[config.mk]
export PLATFORM = ihp-sg13g2
export DESIGN_NAME = counter_read_port_flat
export DESIGN_NICKNAME = d
export VERILOG_FILES = /design/src/rtl/counter_read_port_if.sv /design/src/rtl/counter_read_port.sv /design/src/flat_wrapper.sv
export SDC_FILE = /design/constraint.sdc
export NUM_CORES = 1
export LEC_CHECK = 0
export BUFFER_PORTS_ARGS = -buffer_cell sg13g2_buf_2
export CORE_AREA = 20 20 134 137
export CTS_CLUSTER_DIAMETER = 60
export DETAILED_ROUTE_END_ITERATION = 10
export DIE_AREA = 0 0 154 157
export SYNTH_ARGS = -nofsm -noshare
export SYNTH_HDL_FRONTEND = slang
export SYNTH_SLANG_ARGS = --single-unit
[constraint.sdc]
create_clock -name clk -period 1.15 [get_ports clk]
set_input_delay 0.0575 -clock clk [delete_from_list [all_inputs] [get_ports clk]]
set_output_delay 0.0575 -clock clk [all_outputs]
set_load 0.01 [all_outputs]
[src/rtl/counter_read_port_if.sv]
// Bus-side signal bundle between the decoder/counter core and one counter's read-back port.
// The master side drives commands, reads and live core status; the slave side returns read data.
interface counter_read_port_if;
    logic        ctrl_wr;
    logic [5:0]  ctrl_word;
    logic        rb_cmd;
    logic        rb_latch_count;
    logic        rb_latch_status;
    logic        rd;
    logic [15:0] count_in;
    logic        out_in;
    logic        null_count_in;
    logic [7:0]  data_out;
    logic        rd_ack;

    modport master (
        output ctrl_wr, ctrl_word, rb_cmd, rb_latch_count, rb_latch_status,
        output rd, count_in, out_in, null_count_in,
        input  data_out, rd_ack
    );

    modport slave (
        input  ctrl_wr, ctrl_word, rb_cmd, rb_latch_count, rb_latch_status,
        input  rd, count_in, out_in, null_count_in,
        output data_out, rd_ack
    );
endinterface

[src/rtl/counter_read_port.sv]
// 8254 counter read-back path: RW-mode flip-flop, count latch and status latch.
// Returns the count or status to the CPU one byte per read strobe.
module counter_read_port (
    input  logic                 clk,
    input  logic                 rst,
    counter_read_port_if.slave   bus
);

    localparam logic [1:0] RW_LATCH = 2'b00;
    localparam logic [1:0] RW_LSB   = 2'b01;
    localparam logic [1:0] RW_MSB   = 2'b10;
    localparam logic [1:0] RW_BOTH  = 2'b11;

    logic [1:0]  rw_mode_q,   rw_mode_d;
    logic [2:0]  mode_q,      mode_d;
    logic        bcd_q,       bcd_d;
    logic [15:0] cnt_latch_q, cnt_latch_d;
    logic        cnt_held_q,  cnt_held_d;
    logic [7:0]  sts_latch_q, sts_latch_d;
    logic        sts_held_q,  sts_held_d;
    logic        byte_ptr_q,  byte_ptr_d;
    logic [7:0]  data_out_q,  data_out_d;
    logic        rd_ack_q,    rd_ack_d;

    logic [15:0] src_s;
    logic        cnt_free_s;
    logic        sts_free_s;

    // Next-state: control word wins over a same-cycle read; a read-back sees latches freed by a same-cycle read.
    always_comb begin
        rw_mode_d   = rw_mode_q;
        mode_d      = mode_q;
        bcd_d       = bcd_q;
        cnt_latch_d = cnt_latch_q;
        cnt_held_d  = cnt_held_q;
        sts_latch_d = sts_latch_q;
        sts_held_d  = sts_held_q;
        byte_ptr_d  = byte_ptr_q;
        data_out_d  = data_out_q;
        rd_ack_d    = 1'b0;
        src_s       = cnt_held_q ? cnt_latch_q : bus.count_in;
        cnt_free_s  = ~cnt_held_q;
        sts_free_s  = ~sts_held_q;

        if (bus.ctrl_wr) begin
            if (bus.ctrl_word[5:4] != RW_LATCH) begin
                rw_mode_d  = bus.ctrl_word[5:4];
                mode_d     = bus.ctrl_word[3:1];
                bcd_d      = bus.ctrl_word[0];
                cnt_held_d = 1'b0;
                sts_held_d = 1'b0;
                byte_ptr_d = 1'b0;
            end else if (cnt_free_s) begin
                cnt_latch_d = bus.count_in;
                cnt_held_d  = 1'b1;
            end else begin
                cnt_held_d = cnt_held_q;
            end
        end else begin
            if (bus.rd) begin
                rd_ack_d = 1'b1;
                if (sts_held_q) begin
                    data_out_d = sts_latch_q;
                    sts_held_d = 1'b0;
                    sts_free_s = 1'b1;
                end else begin
                    case (rw_mode_q)
                        RW_LSB: begin
                            data_out_d = src_s[7:0];
                            cnt_held_d = 1'b0;
                            cnt_free_s = 1'b1;
                        end
                        RW_MSB: begin
                            data_out_d = src_s[15:8];
                            cnt_held_d = 1'b0;
                            cnt_free_s = 1'b1;
                        end
                        RW_BOTH: begin
                            if (byte_ptr_q) begin
                                data_out_d = src_s[15:8];
                                cnt_held_d = 1'b0;
                                cnt_free_s = 1'b1;
                            end else begin
                                data_out_d = src_s[7:0];
                            end
                            byte_ptr_d = ~byte_ptr_q;
                        end
                        default: begin
                            data_out_d = src_s[7:0];
                        end
                    endcase
                end
            end else begin
                rd_ack_d = 1'b0;
            end

            if (bus.rb_cmd) begin
                if (bus.rb_latch_count && cnt_free_s) begin
                    cnt_latch_d = bus.count_in;
                    cnt_held_d  = 1'b1;
                end else begin
                    cnt_latch_d = cnt_latch_d;
                end
                if (bus.rb_latch_status && sts_free_s) begin
                    sts_latch_d = {bus.out_in, bus.null_count_in, rw_mode_q, mode_q, bcd_q};
                    sts_held_d  = 1'b1;
                end else begin
                    sts_latch_d = sts_latch_d;
                end
            end else begin
                sts_latch_d = sts_latch_q;
            end
        end
    end

    // State and output registers with synchronous reset.
    always_ff @(posedge clk) begin
        if (rst) begin
            rw_mode_q   <= RW_BOTH;
            mode_q      <= 3'b000;
            bcd_q       <= 1'b0;
            cnt_latch_q <= 16'h0000;
            cnt_held_q  <= 1'b0;
            sts_latch_q <= 8'h00;
            sts_held_q  <= 1'b0;
            byte_ptr_q  <= 1'b0;
            data_out_q  <= 8'h00;
            rd_ack_q    <= 1'b0;
        end else begin
            rw_mode_q   <= rw_mode_d;
            mode_q      <= mode_d;
            bcd_q       <= bcd_d;
            cnt_latch_q <= cnt_latch_d;
            cnt_held_q  <= cnt_held_d;
            sts_latch_q <= sts_latch_d;
            sts_held_q  <= sts_held_d;
            byte_ptr_q  <= byte_ptr_d;
            data_out_q  <= data_out_d;
            rd_ack_q    <= rd_ack_d;
        end
    end

    assign bus.data_out = data_out_q;
    assign bus.rd_ack   = rd_ack_q;

endmodule

[src/flat_wrapper.sv]
// flat-port wrapper written by rule: the top's interface ports become plain ports
module counter_read_port_flat 
  (clk, rst, bus_ctrl_wr, bus_ctrl_word, bus_rb_cmd, bus_rb_latch_count, bus_rb_latch_status, bus_rd, bus_count_in, bus_out_in, bus_null_count_in, bus_data_out, bus_rd_ack);
  counter_read_port_if bus_i ();
  input  logic clk;
  input  logic rst;
  input wire logic [$bits(bus_i.ctrl_wr)-1:0] bus_ctrl_wr;
  input wire logic [$bits(bus_i.ctrl_word)-1:0] bus_ctrl_word;
  input wire logic [$bits(bus_i.rb_cmd)-1:0] bus_rb_cmd;
  input wire logic [$bits(bus_i.rb_latch_count)-1:0] bus_rb_latch_count;
  input wire logic [$bits(bus_i.rb_latch_status)-1:0] bus_rb_latch_status;
  input wire logic [$bits(bus_i.rd)-1:0] bus_rd;
  input wire logic [$bits(bus_i.count_in)-1:0] bus_count_in;
  input wire logic [$bits(bus_i.out_in)-1:0] bus_out_in;
  input wire logic [$bits(bus_i.null_count_in)-1:0] bus_null_count_in;
  output wire logic [$bits(bus_i.data_out)-1:0] bus_data_out;
  output wire logic [$bits(bus_i.rd_ack)-1:0] bus_rd_ack;
  assign bus_i.ctrl_wr = bus_ctrl_wr;
  assign bus_i.ctrl_word = bus_ctrl_word;
  assign bus_i.rb_cmd = bus_rb_cmd;
  assign bus_i.rb_latch_count = bus_rb_latch_count;
  assign bus_i.rb_latch_status = bus_rb_latch_status;
  assign bus_i.rd = bus_rd;
  assign bus_i.count_in = bus_count_in;
  assign bus_i.out_in = bus_out_in;
  assign bus_i.null_count_in = bus_null_count_in;
  assign bus_data_out = bus_i.data_out;
  assign bus_rd_ack = bus_i.rd_ack;
  counter_read_port u_core (.clk(clk), .rst(rst), .bus(bus_i));
endmodule
# ---- Word level (Yosys, flattened, before mapping)
# Index checks and enable logic that the tools add are counted.
dict set report totals {
  inputBits 31
  out_inout_bits 9
  elab_cells 68
  reg_bits 42
}
dict set report classes {
  reduce_logical 14
  bitwise_logic 4
  n_eq_ne 6
  n_mux 34
}
# op count
set ops {}
lappend ops {{$mux 16} 5}
lappend ops {{$mux 1} 24}
lappend ops {{$mux 8} 2}
lappend ops {{$pmux 8 s2} 1}
lappend ops {{$reduce_bool 2->1} 5}
lappend ops {{$reduce_and 3->1} 2}
lappend ops {{$eq 2x2->1 const B} 2}
lappend ops {{$ne 2x2->1 const B} 2}
lappend ops {{$not 1->1} 4}
lappend ops {{$pmux 1 s2} 2}
lappend ops {{$reduce_and 2->1} 2}
lappend ops {{$reduce_and 4->1} 1}
lappend ops {{$reduce_or 2->1} 2}
lappend ops {{$eq 2x1->1 const B} 1}
lappend ops {{$logic_and 1x1->1} 2}
lappend ops {{$ne 2x1->1 const B} 1}

# ---- Longest topological paths before layout
# Gate-level depths: netlist of the first run.
dict set report logic_depth {
  ltp_word 10
  depth_mapped 7
  ltp_nobuf 4
}

# ---- Least setup slack after synthesis of the first run
# Ideal clock, no wire load.
dict set report synth_timing {
  kind {reg-to-reg}
  start {register u_core.rw_mode_q[0]}
  end {register u_core.cnt_latch_q[10]}
  t_arrival_ns 0.872
  setup_ns 0.138
  n_path_buf 2
  stages_incl_launch_ff 7
  synth_period_minus_slack_ns 1.010
  setup_slack_ns 0.140
  cell_sequence {dfrbpq_1 or2_1 nand4_1 a21o_1 buf_4 buf_4 a221oi_1}
}
dict set report synth_between {
  elab_chain_len 9
}
# item line_no
set synth_rtl {}
lappend synth_rtl {{start, declared} counter_read_port.sv:14} ;# logic [1:0] rw_mode_q, rw_mode_d;
lappend synth_rtl {{start signal, assigned} counter_read_port.sv:130} ;# rw_mode_q <= rw_mode_d;
lappend synth_rtl {{$eq 2x1->1 / $eq 2x2->1 (equally long branches)} counter_read_port.sv:67} ;# case (rw_mode_q)
lappend synth_rtl {{$reduce_or 2->1 (no source line)} -}
lappend synth_rtl {{$pmux 1 s2 *} counter_read_port.sv:67}
lappend synth_rtl {{$mux 1 *} counter_read_port.sv:62} ;# if (sts_held_q) begin
lappend synth_rtl {{$mux 1 *} counter_read_port.sv:60} ;# if (bus.rd) begin
lappend synth_rtl {{$mux 1 *} counter_read_port.sv:45} ;# if (bus.ctrl_wr) begin
lappend synth_rtl {{$logic_and 1x1->1 *} counter_read_port.sv:98} ;# if (bus.rb_latch_count && cnt_free_s) begin
lappend synth_rtl {{$reduce_bool 2->1 (no source line) *} -}
lappend synth_rtl {{$reduce_and 3->1 (no source line) *} -}
lappend synth_rtl {{end signal, assigned} counter_read_port.sv:133} ;# cnt_latch_q <= cnt_latch_d;
lappend synth_rtl {{end, declared} counter_read_port.sv:17} ;# logic [15:0] cnt_latch_q, cnt_latch_d;
# Every way passes the cells marked *; elsewhere a longest branch is shown, timed or not. The select of a mux whose other input is x is not followed.
# A chain may end at the register's enable or synchronous reset.

# ---- Worst setup path in the final report of the first run
dict set report layout_timing {
  start {register u_core.cnt_held_q}
  end {register u_core.data_out_q[7] (netlist: u_core.bus.data_out[7])}
}
dict set report layout_between {
  elab_chain_len 4
}
# item line_no
set layout_rtl {}
lappend layout_rtl {{start, declared} counter_read_port.sv:18} ;# logic cnt_held_q, cnt_held_d;
lappend layout_rtl {{start signal, assigned} counter_read_port.sv:134} ;# cnt_held_q <= cnt_held_d;
lappend layout_rtl {{$mux 16 *} -}
lappend layout_rtl {{$mux 8} counter_read_port.sv:79} ;# if (byte_ptr_q) begin
lappend layout_rtl {{$pmux 8 s2 *} counter_read_port.sv:67}
lappend layout_rtl {{$mux 8 *} counter_read_port.sv:62}
lappend layout_rtl {{end signal, assigned} counter_read_port.sv:138} ;# data_out_q <= data_out_d;
lappend layout_rtl {{end, declared} counter_read_port.sv:22} ;# logic [7:0] data_out_q, data_out_d;
# Every way passes the cells marked *; elsewhere a longest branch is shown, timed or not.

==> results.json, run 1 <==
{
  "port_buffers": 39,
  "period_needed_ns": 1.06,
  "final_cell_mix": "buf_2, tiehi, dfrbpq_1, inv_1, buf_1",
  "num_antenna_cells": 0,
  "boundaryPins": 40,
  "wl_metal2_mm": 4.54,
  "synthXorXnorAreaFrac": 0,
  "drv_fanout": 0,
  "synth_comb_area_leader": "compound AO/OA/AOI/OAI gates",
  "grt_pass1_wl_mm": 14.0,
  "drtIter0Drc": 111,
  "syn_to_final_growth_pct": 21.9,
  "die_w_um": 154,
  "synth-simple-area-share": 0.158,
  "yosys.area.top_type": "dfrbpq_1",
  "gr-total-overflow": 0,
  "postSynthCellCount": 269,
  "skew_ns": 0.00649,
  "clockRootBuffer": "buf_4",
  "relSlewSlack": 0.878,
  "drtAntennaViolNets": 0,
  "final_common_cell": "buf_2",
  "synth_compound_area_frac": 0.173,
  "hold_ws_ns": 0.0713,
  "grt_usage": 0.0517,
  "power_density_mw_per_mm2": 588,
  "gp_congestion": 0.495,
  "rr_worst_depth": 6,
  "dr.max_layer_used": "Metal4",
  "p_total_mw": 3.17,
  "peakVddDrop_mv": 7.92,
  "drtPass1Iterations": 4,
  "status": "finished clean",
  "ys.warnings.count": 1,
  "ys_ff_latch": 42,
  "dr_wl_metal4_um": 130,
  "dieArea_mm2": 0.0242,
  "coreArea_mm2": 0.0129,
  "wl_per_cell_um": 22.9,
  "clk_path_buf_depth": 2,
  "holdPathStages": 3,
  "start_kind": "register",
  "worstPathRequired_ns": 1.24,
  "numCtsBuffers": 9,
  "critPathMaxFanout": 8,
  "design_area_mm2": 0.00538,
  "reg2reg_from": "u_core.cnt_held_q",
  "wl_metal3_mm": 4.10,
  "hp-class": "in -> reg",
  "drive_gt1_frac": 0.157,
  "final_hold_viol_count": 0,
  "period_share": 0.924,
  "num_rows": 30,
  "tightest_slew_ns": 0.307,
  "taps": 0,
  "synth.area.top_cells": "dfrbpq_1, mux2_1, a221oi_1",
  "synthMuxAreaShare": 0.119,
  "drc_errors": 0,
  "netlist_area_mm2": 0.00442,
  "end_kind": "register",
  "grt_max_degree": 9,
  "critPathKind": "reg -> reg",
  "avgSynthCellArea_um2": 16.4,
  "hold_start": "bus_ctrl_word[4]",
  "cap_viol_max_count": 0,
  "tns_ns": 0,
  "fmax_mhz": 941,
  "yosysSeqAreaShare": 0.466,
  "setup_viol": 0,
  "synth.distinct_cells": 25,
  "clkTransAtPathRegs_ns": 0.05,
  "vias_per_cell": 5.61,
  "crit_arrival_ns": 1.15,
  "synth_top_area_frac": 0.466,
  "nFillCells": 807,
  "cts.htree.levels": 3,
  "die_height_um": 157,
  "start_util": 0.342,
  "rsz0062_at_grt": "no",
  "clkSinkCount": 42,
  "wirelength_mm": 8.77,
  "cts_tree": "built",
  "final_nets": 410,
  "p_leak_nw": 489,
  "clk_latency_ns": 0.23,
  "first_global_vias": 2314,
  "dr_total_vias": 2147,
  "crit_start": "u_core.cnt_held_q",
  "dpl-instance-area_mm2": 0.00516,
  "maxSlewViolCount": 0,
  "antenna_found_initial": 0,
  "dp_hpwl_mm": 6.90
}
-- cell type report --
class                   instances  area, um2  share of cell area
flip-flops and latches         42       2060               0.383
multi-input cells             175       1990               0.370
repair buffers                 80        704               0.131
tie cells                      42        305              0.0566
inverters                      29        160              0.0297
clock buffers                   9        131              0.0243
clock inverters                 6       32.7             0.00607
-- where the power goes --
group | internal (mW) | switching (mW)
clock network | 0.303 | 0.349
registers | 2.07 | 0.0385
logic | 0.197 | 0.205
-- worst max-delay path: stages, from the launching register on --
cell and delay (ns):
dfrbpq_1 0.22, buf_8 0.11, buf_1 0.10, mux2_1 0.17, and3_1 0.13, o21ai_1 0.06, a221oi_1 0.14
-- metrics by stage --
| step | cells | setup slack (ns) | util |
|---|---|---|---|
| 2_1_floorplan | 310 | 0.140 | - |
| 3_3_place_gp | 364 | 0.125 | 0.400 |
| 3_5_place_dp | 364 | 0.0765 | 0.400 |
| 4_1_cts | 380 | 0.0487 | 0.414 |
| 5_1_grt | 383 | 0.000738 | 0.417 |
| 6_report | 383 | 0.0869 | 0.417 |
-- synthesized netlist by cell type (all sizes together) --
cell    instances
buf            22
nor3            1
nand3b          3
inv            29
a21oi          20
a21o            1
or2             1
nor2           20
nand2b         18
o21ai          10
and3            8
a22oi           9
nand4           1
nor2b           6
nand2          22
tiehi           1
a221oi         26
dfrbpq         42
mux2           29
-- path summary, 6_finish.rpt --
check	end	slack (ns)
setup / recovery	u_core.bus.data_out[7]	0.09
hold / removal	u_core.rw_mode_q[0]	0.07
setup reg to reg	u_core.bus.data_out[7]	0.09
hold reg to reg	u_core.sts_latch_q[0]	0.30
-- state kept, by name (all words and copies together), names as in the netlist, 2 cells and up --
name                 flops
u_core.bus.data_out      8
u_core.cnt_latch_q      16
u_core.mode_q            3
u_core.rw_mode_q         2
u_core.sts_latch_q       8
-- cell families (layout without fill, tap and decap cells) --
family,after synthesis,count (layout)
buf+inv,51,124
simple gates,80,80
flops,42,42
mux,29,29
other cells,1,42
compound gates,66,66
-- per-layer routing --
metal   global-route usage  vias up
Metal3              0.0868       20
Metal2               0.125      968
Metal1                   -     1159
Metal4                   0        0
Metal5                   0        -
-- what timing repair did --
action | CTS | global route
setup buffers | 0 | 1
setup endpoints to repair | 0 | 11
endpoints found under the hold margin | 1 | 2
hold buffers | 1 | 2
gates resized for setup | 0 | 3
Power figures use the tool's default switching activity.
==> inputs of run 2 (changes only) <==
- CORE_AREA: 20 20 134 137 -> 20 20 143 146
- DIE_AREA: 0 0 154 157 -> 0 0 163 166
==> run 2 against run 1 <==
Effect of this change:
- setup slack better by 0.0049 ns
- routed wire length up 1.7%
- sequential power about the same
- critical path type unchanged
- largest power group unchanged
- sequential cell count did not move
- via count shrank 2.3%
==> results.json, run 2 (same netlist as run 1, synthesis figures left out) <==
{
  "status": "finished clean",
  "drive_gt1_frac": 0.174,
  "final_nets": 407,
  "final_cell_mix": "buf_2, tiehi, dfrbpq_1, inv_1, mux2_1",
  "grt_usage": 0.0454,
  "rr_worst_depth": 5,
  "hold_start": "bus_ctrl_word[5]",
  "final_common_cell": "buf_2",
  "coreArea_mm2": 0.0148,
  "final_hold_viol_count": 0,
  "pwr-share-clk": 0.206,
  "gr-total-overflow": 0,
  "dp_hpwl_mm": 7.06,
  "drtPass1Iterations": 4,
  "drv_fanout": 0,
  "place_ws_ns": 0.0464,
  "swShare": 0.188,
  "p_leak_nw": 605,
  "maxSlewViolCount": 0,
  "critPathMaxFanout": 8,
  "multiInputGateArea_mm2": 0.00200,
  "p_sw_mw": 0.595,
  "num_rows": 32,
  "cts_tree": "built",
  "clkTransAtPathRegs_ns": 0.05,
  "num_antenna_cells": 0,
  "dr_total_vias": 2098,
  "syn_to_final_growth_pct": 21.6,
  "worstPathRequired_ns": 1.23,
  "period_share": 0.920,
  "grt_max_degree": 9,
  "fmax_mhz": 945,
  "port_buffers": 39,
  "dieArea_mm2": 0.0271,
  "crit_arrival_ns": 1.14,
  "period_needed_ns": 1.06,
  "wl_metal3_mm": 4.04,
  "peakVddDrop_mv": 11.0,
  "hold_end": "u_core.rw_mode_q[1]",
  "fin_ws_ns": 0.0918,
  "clk_latency_ns": 0.23,
  "wl_metal2_mm": 4.71,
  "die_w_um": 163,
  "skew_ns": 0.00403,
  "r2r_end": "u_core.bus.data_out[7]",
  "clk_path_buf_depth": 2,
  "power_density_mw_per_mm2": 590,
  "p_int_mw": 2.57,
  "largest_register_ffs": 16,
  "numCtsBuffers": 9,
  "start_util": 0.298,
  "vias_per_cell": 5.52,
  "start_kind": "register",
  "dr_wl_metal4_um": 161,
  "cap_viol_max_count": 0,
  "grt_pass1_wl_mm": 14.0,
  "seq_power_share": 0.666,
  "relSlewSlack": 0.858,
  "taps": 0,
  "drc_errors": 0,
  "boundaryPins": 40,
  "largest_register": "u_core.cnt_latch_q",
  "antenna_found_initial": 0,
  "hp-class": "in -> reg",
  "clkSinkCount": 42,
  "tns_ns": 0,
  "drtAntennaViolNets": 0,
  "seqCellArea_mm2": 0.00206,
  "crit_start": "u_core.cnt_held_q",
  "end_kind": "register",
  "tightest_slew_ns": 0.355,
  "p_comb_frac": 0.128,
  "reg2reg_from": "u_core.cnt_held_q",
  "clockRootBuffer": "buf_4",
  "critPathKind": "reg -> reg",
  "drtIter0Drc": 118,
  "gp_congestion": 0.493,
  "rsz0062_at_grt": "no",
  "die_height_um": 166,
  "holdPathStages": 3,
  "nFillCells": 982,
  "ff2ff_setup_slack_ns": 0.09,
  "cts.htree.levels": 3,
  "setup_viol": 0,
  "first_global_vias": 2212,
  "wirelength_mm": 8.91,
  "wl_per_cell_um": 23.5
}
## run 2: final cells by class
cell class | count | area share
clock inverter | 6 | 0.00608
multi-input combinational | 175 | 0.372
timing repair buffer | 77 | 0.128
sequential | 42 | 0.383
inverter | 29 | 0.0297
clock buffer | 9 | 0.0243
tie | 42 | 0.0568
## run 2: per-layer routing
layer   track usage  up-vias  share of wire
Metal1            -     1149              -
Metal2        0.113      923           0.53
Metal3       0.0731       26           0.45
Metal4            0        0          0.018
Metal5            0        -              0
## run 2: power by group through the flow
stage | Clock, mW | Sequential [mW] | Combinational (mW)
floorplan | 0 | 2.13 | 0.262
global placement | 0 | 2.13 | 0.386
detailed placement | 0 | 2.14 | 0.395
CTS | 0.672 | 2.11 | 0.403
global route | 0.730 | 2.12 | 0.449
finish | 0.653 | 2.11 | 0.404
## run 2: what timing repair did
action | CTS | global route
gates resized for setup | 0 | 4
endpoints found under the setup margin | 0 | 14
hold endpoints to repair | 3 | 0
setup buffers | 0 | 1
hold buffers | 3 | 0
## run 2: worst max-delay path, stage by stage, from the launching register on
cell and delay (ns):
dfrbpq_1 0.22, buf_2 0.17, mux2_1 0.15, and3_1 0.13, o21ai_1 0.08, a221oi_1 0.15
## run 2: worst max path at each step
stage	end	slack [ns]	cells past startpoint
2_1_floorplan	u_core.cnt_latch_q[10]	0.14	6
3_3_place_gp	u_core.cnt_latch_q[1]	0.08	5
3_5_place_dp	u_core.cnt_latch_q[4]	0.05	5
4_1_cts	u_core.cnt_latch_q[4]	0.02	5
5_1_grt	u_core.cnt_latch_q[4]	0.0008	5
6_report	u_core.bus.data_out[7]	0.09	5
## run 2: metrics by stage
step	area [um2]	utilization	instances	power, mW	hold WS (ns)
2_1_floorplan	4710	-	310	2.39	0.163
3_3_place_gp	5140	0.347	361	2.52	0.230
3_5_place_dp	5140	0.347	361	2.53	0.241
4_1_cts	5350	0.362	379	3.19	0.0608
5_1_grt	5370	0.363	380	3.29	0.0538
6_report	5370	0.363	380	3.17	0.0660
==> inputs of run 3 (changes only) <==
- PLACE_DENSITY_LB_ADDON: not set -> 0.08
==> run 3 against run 2 <==
Effect of this change:
- register-to-register slack is essentially flat
- sequential share of layout area up 0.093 points
- via count decreased by 0.24%
- core utilization barely moved
- global-route usage grew 0.41 points
- largest cell class unchanged
- setup slack better by 0.0030 ns
==> results.json, run 3 (same netlist as run 1, synthesis figures left out) <==
{
  "die_height_um": 166,
  "swShare": 0.195,
  "largest_register_ffs": 16,
  "final_cell_mix": "buf_2, tiehi, dfrbpq_1, inv_1, mux2_1",
  "seq_power_share": 0.661,
  "drtIter0Drc": 139,
  "wl_per_cell_um": 25.2,
  "end_kind": "register",
  "clockRootBuffer": "buf_4",
  "path_cells": "or2_1, nand4_1, a21o_1, buf_2, a221oi_1",
  "r2r_end": "u_core.cnt_latch_q[12]",
  "final_common_cell": "buf_2",
  "wirelength_mm": 9.59,
  "gr-total-overflow": 0,
  "p_leak_nw": 601,
  "tns_ns": 0,
  "cts.htree.levels": 3,
  "taps": 0,
  "final_util": 0.363,
  "vias_per_cell": 5.49,
  "die_w_um": 163,
  "period_share": 0.918,
  "worstSetupPathDepth": 5,
  "crit_path_end": "u_core.cnt_latch_q[12]",
  "cpLargestDelayFamily": "compound AO/OA/AOI/OAI gates",
  "setup_viol": 0,
  "p_comb_frac": 0.126,
  "start_util": 0.298,
  "grt_usage": 0.0496,
  "status": "finished clean",
  "coreArea_mm2": 0.0148,
  "maxSlewViolCount": 0,
  "cts_tree": "built",
  "rr_worst_depth": 5,
  "crit_start": "u_core.rw_mode_q[0]",
  "clkTransAtPathRegs_ns": 0.05,
  "relSlewSlack": 0.863,
  "first_global_vias": 2352,
  "drtAntennaViolNets": 0,
  "clk_path_buf_depth": 2,
  "dieArea_mm2": 0.0271,
  "pwr-share-clk": 0.213,
  "drv_fanout": 0,
  "clk_latency_ns": 0.23,
  "p_int_mw": 2.57,
  "gp_congestion": 0.491,
  "boundaryPins": 40,
  "reg2reg_from": "u_core.rw_mode_q[0]",
  "drive_gt1_frac": 0.176,
  "hp-class": "in -> reg",
  "cap_viol_max_count": 0,
  "period_needed_ns": 1.06,
  "rsz0062_at_grt": "no",
  "dr_total_vias": 2093,
  "skew_ns": 0.00685,
  "power_density_mw_per_mm2": 596,
  "crit_arrival_ns": 1.15,
  "crit_buf_inv": 1,
  "critPathMaxStageDelay_ns": 0.22,
  "start_kind": "register",
  "peakVddDrop_mv": 9.18,
  "ff2ff_setup_slack_ns": 0.09,
  "critPathKind": "reg -> reg",
  "num_rows": 32,
  "final_nets": 408,
  "grt_max_degree": 9,
  "p_sw_mw": 0.623,
  "slowest_stage": "dfrbpq_2",
  "syn_to_final_growth_pct": 21.5,
  "final_hold_viol_count": 0,
  "critPathMaxFanout": 8,
  "cts_setup_buffers": 0,
  "drc_errors": 0,
  "numCtsBuffers": 9,
  "worstPathRequired_ns": 1.25,
  "clkSinkCount": 42,
  "tightest_slew_ns": 0.343,
  "largest_register": "u_core.cnt_latch_q",
  "num_antenna_cells": 0,
  "grt_pass1_wl_mm": 15.0,
  "port_buffers": 39,
  "dp_hpwl_mm": 7.48,
  "fmax_mhz": 948,
  "drtPass1Iterations": 4,
  "antenna_found_initial": 0
}
==> run 3: area by class of cell <==
class,count,area (um2)
clock buffer,9,131
clock inverter,6,32.7
fill,1004,9440
inverter,29,160
multi-input combinational,175,2000
sequential,42,2060
tie,42,305
timing repair buffer,78,680
==> run 3: power by group through the flow <==
| stage | Sequential [mW] | Combinational [mW] | Clock [mW] |
|---|---|---|---|
| finish | 2.11 | 0.402 | 0.681 |
| global route | 2.12 | 0.451 | 0.776 |
| CTS | 2.11 | 0.406 | 0.717 |
| global placement | 2.14 | 0.400 | 0 |
| floorplan | 2.13 | 0.262 | 0 |
| detailed placement | 2.14 | 0.400 | 0 |
==> run 3: metal layers <==
metal | vias to the layer above | routed length [um] | share of wire | global-route usage
Metal3 | 10 | 4670 | 0.49 | 0.0840
Metal2 | 930 | 4880 | 0.51 | 0.118
Metal4 | 0 | 46 | 0.0048 | 0
Metal1 | 1153 | - | - | -
Metal5 | - | 0 | 0 | 0
==> run 3: timing repair <==
action,CTS,global route
endpoints found under the setup margin,0,7
hold buffers,2,0
hold endpoints to repair,2,0
gates resized for setup,0,4
==> run 3: worst min path at each step <==
stage | start | to | slack (ns) | cells past startpoint
after floorplan | bus_null_count_in | u_core.sts_latch_q[6] | 0.16 | 2
after global placement | bus_null_count_in | u_core.sts_latch_q[6] | 0.23 | 3
after detailed placement | bus_null_count_in | u_core.sts_latch_q[6] | 0.23 | 3
after CTS | bus_ctrl_word[5] | u_core.rw_mode_q[1] | 0.06 | 3
after global routing | bus_ctrl_word[1] | u_core.mode_q[0] | 0.07 | 3
final | bus_ctrl_word[5] | u_core.rw_mode_q[1] | 0.07 | 3
==> run 3: through the flow <==
step	area, um2	std cells	setup slack [ns]	power [mW]	hold slack (ns)
floorplan	4710	310	0.140	2.39	0.163
global placement	5160	364	0.0948	2.54	0.232
detailed placement	5160	364	0.0541	2.54	0.233
CTS	5360	381	0.0423	3.23	0.0576
global route	5370	381	0.0115	3.34	0.0676
finish	5370	381	0.0948	3.20	0.0675
==> run 3: worst register-to-register path: cells and delay by family, from the launching register on <==
kind / cells / stage delay, ns
AOI/OAI and AO/OA: 2 / 0.32
and+or+nand+nor: 2 / 0.24
DFF: 1 / 0.22
buffers and inverters: 1 / 0.13
